File: config.mk
export PLATFORM = asap7
export DESIGN_NAME = calc_addsub_scheduler
export DESIGN_NICKNAME = d
export VERILOG_FILES = /design/src/rtl/calc_addsub_scheduler.sv
export SDC_FILE = /design/constraint.sdc
export NUM_CORES = 1
export LEC_CHECK = 0
export ABC_AREA = 1
export BUFFER_PORTS_ARGS = -buffer_cell BUFx2_ASAP7_75t_R
export CAP_MARGIN = 5
export CORE_ASPECT_RATIO = 1.1
export CORE_MARGIN = 1
export CORE_UTILIZATION = 35
export CORNER = WC
export CTS_CLUSTER_DIAMETER = 5
export DETAILED_ROUTE_END_ITERATION = 8
export GPL_ROUTABILITY_DRIVEN = 0
export SETUP_SLACK_MARGIN = 30.0
export SYNTH_ARGS = -nofsm -noshare
export SYNTH_HDL_FRONTEND = slang
export SYNTH_SLANG_ARGS = --single-unit
File: constraint.sdc
# times in ps, capacitances in fF
create_clock -name clk -period 390 [get_ports clk]
set_input_delay 19.5 -clock clk [delete_from_list [all_inputs] [get_ports clk]]
set_output_delay 19.5 -clock clk [all_outputs]
set_load 0.5 [all_outputs]
File: src/rtl/calc_addsub_scheduler.sv
// Round-robin scheduler that shares one add unit between NREQ calculator requesters.
// Optional WAIT timeout: define CALC_SCHED_TIMEOUT_EN.
module calc_addsub_scheduler #(
  parameter int NREQ    = 2,
  parameter int W       = 4,
  parameter int TIMEOUT = 15
) (
  input  logic              clk,
  input  logic              rst,
  input  logic [NREQ-1:0]   req,
  input  logic [NREQ*W-1:0] req_a,
  input  logic [NREQ*W-1:0] req_b,
  input  logic [NREQ-1:0]   req_ci,
  output logic [NREQ-1:0]   gnt,
  output logic [NREQ-1:0]   rsp_valid,
  output logic [W-1:0]      rsp_data,
  output logic              busy,
  output logic              u_start,
  output logic [W-1:0]      u_a,
  output logic [W-1:0]      u_b,
  output logic              u_ci,
  input  logic [W-1:0]      u_sum,
  input  logic              u_finish,
  output logic              err
);

  // state  | meaning
  // IDLE   | arbitrate; gnt is shown combinationally in the cycle the job is taken
  // ISSUE  | u_start pulse to the shared unit
  // WAIT   | wait for u_finish; first cycle blanked against a stale finish
  // RESP   | one-cycle rsp_valid to the granted requester

  localparam int PW = $clog2(NREQ);

  if (NREQ < 2 || NREQ > 4 || TIMEOUT < 1) begin : g_bad_param
    $error("calc_addsub_scheduler: NREQ must be 2..4 and TIMEOUT >= 1");
  end

  typedef enum logic [1:0] {S_IDLE, S_ISSUE, S_WAIT, S_RESP} state_t;

  state_t          state;
  logic [PW-1:0]   rr_ptr;
  logic [NREQ-1:0] gnt_q;
  logic            blank;

  logic [PW-1:0]   arb_idx;
  logic            arb_hit;
  logic [PW:0]     scan_sum;
  logic [PW-1:0]   scan_idx;
  logic [W-1:0]    sel_a;
  logic [W-1:0]    sel_b;
  logic            sel_ci;
  logic [NREQ-1:0] gnt_c;

  // Scan downward from the farthest offset so the nearest request to rr_ptr wins.
  always_comb begin
    arb_idx  = '0;
    arb_hit  = 1'b0;
    scan_sum = '0;
    scan_idx = '0;
    for (int i = NREQ - 1; i >= 0; i--) begin
      scan_sum = {1'b0, rr_ptr} + (PW+1)'(i);
      if (scan_sum >= (PW+1)'(NREQ)) begin
        scan_sum = scan_sum - (PW+1)'(NREQ);
      end
      scan_idx = scan_sum[PW-1:0];
      if (req[scan_idx]) begin
        arb_idx = scan_idx;
        arb_hit = 1'b1;
      end
    end
  end

  always_comb begin
    sel_a  = '0;
    sel_b  = '0;
    sel_ci = 1'b0;
    gnt_c  = '0;
    for (int i = 0; i < NREQ; i++) begin
      if (arb_idx == PW'(i)) begin
        sel_a    = req_a[i*W +: W];
        sel_b    = req_b[i*W +: W];
        sel_ci   = req_ci[i];
        gnt_c[i] = 1'b1;
      end
    end
  end

  assign gnt = (rst && state == S_IDLE && arb_hit) ? gnt_c : '0;

`ifdef CALC_SCHED_TIMEOUT_EN
  localparam int TW = $clog2(TIMEOUT + 1);
  logic [TW-1:0] wait_cnt;
`else
  assign err = 1'b0;
`endif

  always_ff @(posedge clk or negedge rst) begin
    if (!rst) begin
      state     <= S_IDLE;
      rr_ptr    <= '0;
      gnt_q     <= '0;
      blank     <= 1'b0;
      rsp_valid <= '0;
      rsp_data  <= '0;
      busy      <= 1'b0;
      u_start   <= 1'b0;
      u_a       <= '0;
      u_b       <= '0;
      u_ci      <= 1'b0;
`ifdef CALC_SCHED_TIMEOUT_EN
      wait_cnt  <= '0;
      err       <= 1'b0;
`endif
    end else begin
      u_start   <= 1'b0;
      rsp_valid <= '0;
`ifdef CALC_SCHED_TIMEOUT_EN
      err       <= 1'b0;
`endif
      case (state)
        S_IDLE: begin
          if (arb_hit) begin
            u_a     <= sel_a;
            u_b     <= sel_b;
            u_ci    <= sel_ci;
            gnt_q   <= gnt_c;
            rr_ptr  <= (arb_idx == PW'(NREQ - 1)) ? '0 : arb_idx + 1'b1;
            u_start <= 1'b1;
            busy    <= 1'b1;
            state   <= S_ISSUE;
          end
        end
        S_ISSUE: begin
          blank <= 1'b1;
`ifdef CALC_SCHED_TIMEOUT_EN
          wait_cnt <= TW'(TIMEOUT - 1);
`endif
          state <= S_WAIT;
        end
        S_WAIT: begin
          blank <= 1'b0;
          if (!blank && u_finish) begin
            rsp_data  <= u_sum;
            rsp_valid <= gnt_q;
            state     <= S_RESP;
          end
`ifdef CALC_SCHED_TIMEOUT_EN
          else if (wait_cnt == '0) begin
            rsp_data  <= '0;
            rsp_valid <= gnt_q;
            err       <= 1'b1;
            state     <= S_RESP;
          end else begin
            wait_cnt <= wait_cnt - 1'b1;
          end
`endif
        end
        S_RESP: begin
          busy  <= 1'b0;
          state <= S_IDLE;
        end
        default: state <= S_IDLE;
      endcase
    end
  end

endmodule

# Word level (Yosys, flattened, before mapping)
# Cells that the tools add are included.
[totals]
regBits = 23
input_bits = 27
elab_cells = 62
[op_classes]
addsub = 4
order_cmp = 4
eq_ne = 5
mux = 27
n_reduce_logical = 11
[op_table]
columns = ["cell", "n"]
rows = [
  ["2-to-1 mux 1 bit", 17],
  ["2-to-1 mux 2 bit", 5],
  ["2-to-1 mux 4 bit", 2],
  ["case mux 2 bit (4 select lines)", 1],
  ["AND reduction 2 bit", 4],
  ["== test 2 bit, second input constant", 2],
  ["less-than comparator 1 x 2 -> 1 bit, second input constant", 2],
  ["inequality test 2 bit, second input constant", 2],
  ["case mux 1 bit (2 select lines)", 2],
  ["nonzero test 2 bit", 2],
  ["logical AND 1 bit", 3],
  ["adder 1 x 1 -> 2 bit, second input constant", 1],
  ["== test 2 x 1 -> 1 bit, second input constant", 1],
  [">= comparator 1 x 2 -> 1 bit, second input constant", 1],
  [">= comparator 2 bit, second input constant", 1],
  ["logical NOT 2 bit", 1],
  ["subtractor 1 bit, second input constant", 2],
  ["adder 1 bit, second input constant", 1],
  ["logical NOT 1 bit", 1],
]

# Depth between registers and ports, before layout
[logic_depth]
ltp_word = 9
depth_mapped = 5

# Least setup slack after synthesis
# No wires, ideal clock.
[synth_timing]
path_type = "reg2reg"
start = "register state[1]"
end = "register state[0]"
setup_time_ps = 38.6
t_arrival_ps = 278.7
setup_slack_ps = 72.7
stages_incl_launch_ff = 6
synth_period_minus_slack_ps = 317.3
path_cell_list = "DFFASRHQNx1 > INVx1 > NAND2x1 > NOR2x1 > INVx1 > NAND2x1"
[synth_between]
elab_chain_cells = 3
word_cells_on_any_way = 8
cone_classes = "eq/ne: 5; mux: 1; reduce/logical: 2"
[synth_lines]
columns = ["element", "line_no", "rtl"]
rows = [
  ["start: declaration", "41", "state_t state;"],
  ["start signal: assignment", "100", "state <= S_IDLE;"],
  ["start signal: assignment", "131", "state <= S_ISSUE;"],
  ["start signal: assignment", "139", "state <= S_WAIT;"],
  ["== test 2 bit / logical NOT 2 bit (equally long branches)", "121", "case (state)"],
  ["inequality test 2 bit (no source line)", "-", ""],
  ["AND reduction 2 bit (no source line)", "-", ""],
]
# Parallel ways exist; a longest one is shown, timed or not.
# A chain may end at the register's enable or synchronous reset.

# Final worst setup path
[layout_timing]
start = "register state[1]"
end = "output gnt[0]"
[layout_between]
elab_chain_cells = 4
[layout_lines]
columns = ["element", "line_no", "rtl"]
rows = [
  ["logical NOT 2 bit", "89", "assign gnt = (rst && state == S_IDLE && arb_hit) ? gnt_c : '0;"],
  ["logical AND 1 bit (2 in series)", "89", ""],
  ["2-to-1 mux 2 bit", "89", ""],
  ["end: declaration", "14", "output logic [NREQ-1:0] gnt,"],
]
# Every way passes these cells.

==> summary.md <==
| Metric | Value |
|---|---|
| Slowest cell delay on critical path | `approximately 110 ps` |
| Clock root buffer | `BUFx2` |
| Switching Share | `38.3%` |
| Levels on crit path | `5` |
| Gr ovfl total | `0` |
| Endpoints failing setup | `0` |
| Antenna Cells | `0` |
| Area delta synth->final | `45.2%` |
| Outcome | `completed` |
| Switch Pwr | `a little under 100 uW` |
| Clock Latency Late Sink | `69 ps` |
| Vias/cell | `roughly 4.8` |
| Leakage | `between 200 and 250 nW` |
| CP bufs+invs | `1` |
| Hold WC Path Type | `in -> reg` |
| Final setup TNS | `0 ps` |
| Largest net degree at the start of global routing | `23` |
| Tightest Pin Transition | `between 100 and 150 ps` |
| CP Capture Type | `output port` |
| Sequential fraction of the synthesis area | `~45%` |
| Cells after Synth | `roughly 140` |
| Post-detail-place hpwl | `~280 microns` |
| Clock Tree Buf Depth | `2` |
| Wire length on M2 | `between 100 and 150 microns` |
| Worst hold stages | `4` |
| Die Ht | `roughly 9.7 microns` |
| RSZ-0062 raised after global routing | `true` |
| Post-synthesis xor/xnor area fraction | `0%` |
| Max frequency | `2820 MHz` |
| Clk pwr share | `between 10% and 20%` |
| Syn avg cell area | `roughly 0.13 sq um` |
| PortBufs | `45` |
| Critical Path RT | `roughly 370 ps` |
| GRT busiest layer | `M3` |
| Synth warn | `1` |
| TritonCTS clock tree | `done` |
| Fin Clk Skew | `6.38 ps` |
| Number of global-route vias before repair | `between 1000 and 1500` |
| Crit-path cells | `NAND2x1 > AOI21x1 > NAND2x1 > NOR2x1 > BUFx3` |
| Final cell count without fillers | `301` |
| Peak supply drop | `approximately 1.9 mV` |
| Core ar. | `between 50 and 60 sq um` |
| M3 WL | `approximately 180 microns` |
| M4 wire length | `~46 microns` |
| Slowest library cell on the worst path | `DFFASRHQNx1` |
| CP Max Fanout | `4` |
| Filler cell count | `311` |
| Initial Utilization | `between 30% and 40%` |
| Yosys cell types | `19` |
| Dpl cells | `roughly 270` |
| Initial DRC count | `3` |
| Combinational share of power | `51.2%` |
| Sink Count | `22` |
| Clk slew on worst S/H paths | `56 ps` |
| Synthesized area | `around 19 sq um` |
| Routed vias | `between 1000 and 1500` |
| Global-route wire length before repair | `roughly 640 microns` |
| Internal power | `157 uW` |
| H-tree levels | `1` |
| Detailed Route WL | `between 300 and 400 microns` |
| Drt wl/cell | `1.25 microns` |
| Startpoint types | `flop` |
| Slew Limit Fails | `0` |
| Most frequent CP cell | `NAND2x1` |
| Area share of fa/ha/maj cells after synthesis | `0%` |
| CTS buffer count | `3` |
| Fraction of layout cells with a size suffix above 1 | `a little under two fifths` |
| Period minus WS final | `around 350 ps` |
| Register-to-Register Path Depth | `6` |
| Global-route track usage on M3 | `approximately 12%` |
| Final net count | `roughly 270` |
| Power per cell area | `between 9000 and 10000 nW/um^2` |
| Die area | `86.8 sq um` |
| Crit Path Class | `reg -> out` |
| Total global-route track usage | `under 10%` |
| DIE WIDTH | `8.98 microns` |
| Worst hold margin | `roughly 3.8 ps` |
| Sequential fraction of design power | `37.8%` |
| Final setup margin | `about 36 ps` |
| DRT Pass-1 Iters | `2` |
| M2 usage | `11.5%` |
| WP data arrival | `about 330 ps` |
| Period utilisation layout | `between 90% and 100%` |
| ANT nets after route | `0` |
| Crit path max-delay family | `flip-flops` |
| Power Total | `~260 uW` |
| Max-Cap Viols | `0` |
| Ports | `47` |
| Slew margin rel. | `roughly 55%` |
| Final hold vios | `0` |
| Post-placement setup slack | `around 54 ps` |
| Floorplan row count | `28` |
| Largest family of logic cells by synthesized area | `compound AO/OA/AOI/OAI gates` |
| Simple-gate share of the synthesized area | `between 10% and 20%` |
| M4 Usage GRT | `between 2 and 3%` |
| Synthesis-stage register bit count | `22` |
| Post-route DRC | `0` |
| Post-synthesis compound-gate area fraction | `about a quarter` |
-- final timing paths --
path                                    startpoint                      end  slack, ps
max                           state[1]$_DFFE_PN0P_                   gnt[0]         36
max in group asynchronous                      rst       u_b[3]$_DFFE_PN0P_        332
max reg2reg                   state[1]$_DFFE_PN0P_         u_ci$_DFFE_PN0P_         49
min reg2reg                rsp_data[1]$_DFFE_PN0P_  rsp_data[1]$_DFFE_PN0P_         81
min                                       u_finish  rsp_data[1]$_DFFE_PN0P_          4
min in group asynchronous                      rst  rsp_data[1]$_DFFE_PN0P_         16
-- sequential cells by signal, summed over array words and instances (netlist names) --
name       count
rsp_valid      2
rsp_data       4
gnt_q          1
u_b            4
u_ci           1
state          2
rr_ptr         1
u_start        1
busy           1
u_a            4
blank          1
-- layout by cell type (no fill, tap or decap), types with 2 or more instances in the layout --
master / Yosys / final
AOI21x1: 10 / 10
OAI21x1: 15 / 15
AOI211x1: 9 / 9
BUFx2: 3 / 83
NAND2x1: 28 / 28
OR2x2: 2 / 2
TIEHIx1: 1 / 22
INVx1: 40 / 40
NOR2x1: 5 / 4
DFFASRHQNx1: 22 / 22
-- through the flow --
stage | area (sq um) | util (%)
after CTS | 27.1 | 52.0
after global placement | 24.5 | 46.8
after floorplan | 19.7 | -
final | 27.2 | 52.1
after global routing | 27.2 | 52.1
after detailed placement | 24.5 | 46.8
-- worst min-delay path, delay by kind of cell --
family | cells | cell delay (ps)
compound gates | 1 | 20
buf+inv | 1 | 19
simple gates | 2 | 47
-- repair_timing --
item                                    4_1_cts  5_1_grt
setup buffers                                 4        0
resized for setup                             1        1
hold buffers                                 27        0
pin swaps                                     3        2
endpoints found under the setup margin        2        4
hold endpoints to repair                     35        0
gates cloned                                  0        0
-- final cells by class --
| type | instances | area (sq um) | share of cell area (%) |
|---|---|---|---|
| timing repair buffer | 81 | 5.92 | 21.8 |
| multi-input combinational | 73 | 8.03 | 29.5 |
| tie | 23 | 1.01 | 3.70 |
| tap | 56 | 1.63 | 6.00 |
| inverter | 42 | 1.88 | 6.91 |
| sequential | 22 | 8.34 | 30.7 |
| clock buffer | 4 | 0.394 | 1.45 |
-- cells by family after synthesis --
kind of cell	Yosys count
buffers and inverters	47
AND/OR/NAND/NOR	37
AO/OA/AOI/OAI	36
flip-flops	22
other	2
-- power by group through the flow --
stage / combinational [mW] / sequential [mW] / clock, mW
floorplan: 0.0860 / 0.0979 / 0
global placement: 0.119 / 0.0987 / 0
global route: 0.140 / 0.0981 / 0.0301
finish: 0.130 / 0.0965 / 0.0281
detailed placement: 0.119 / 0.0991 / 0
CTS: 0.131 / 0.0968 / 0.0291
-- routing by layer --
metal	vias up	share of wire [%]
M7	-	0
M4	19	12
M1	606	-
M5	0	4.3
M3	79	49
M6	0	0
M2	738	35
-- Yosys cell counts --
master / instances / area [sq um]
INVx1: 40 / 1.75
NAND2x1: 28 / 2.45
DFFASRHQNx1: 22 / 8.34
OAI21x1: 15 / 1.75
AOI21x1: 10 / 1.17
AOI211x1: 9 / 1.57
NOR2x1: 5 / 0.437
BUFx2: 3 / 0.219
OR2x2: 2 / 0.175
AND2x2: 1 / 0.0875
AO21x1: 1 / 0.0875
BUFx3: 1 / 0.0875
BUFx6f: 1 / 0.146
INVx2: 1 / 0.0583
INVx3: 1 / 0.0729
NAND2x2: 1 / 0.146
OA21x2: 1 / 0.102
TIEHIx1: 1 / 0.0437
TIELOx1: 1 / 0.0437
Power figures use the tool's default switching activity.
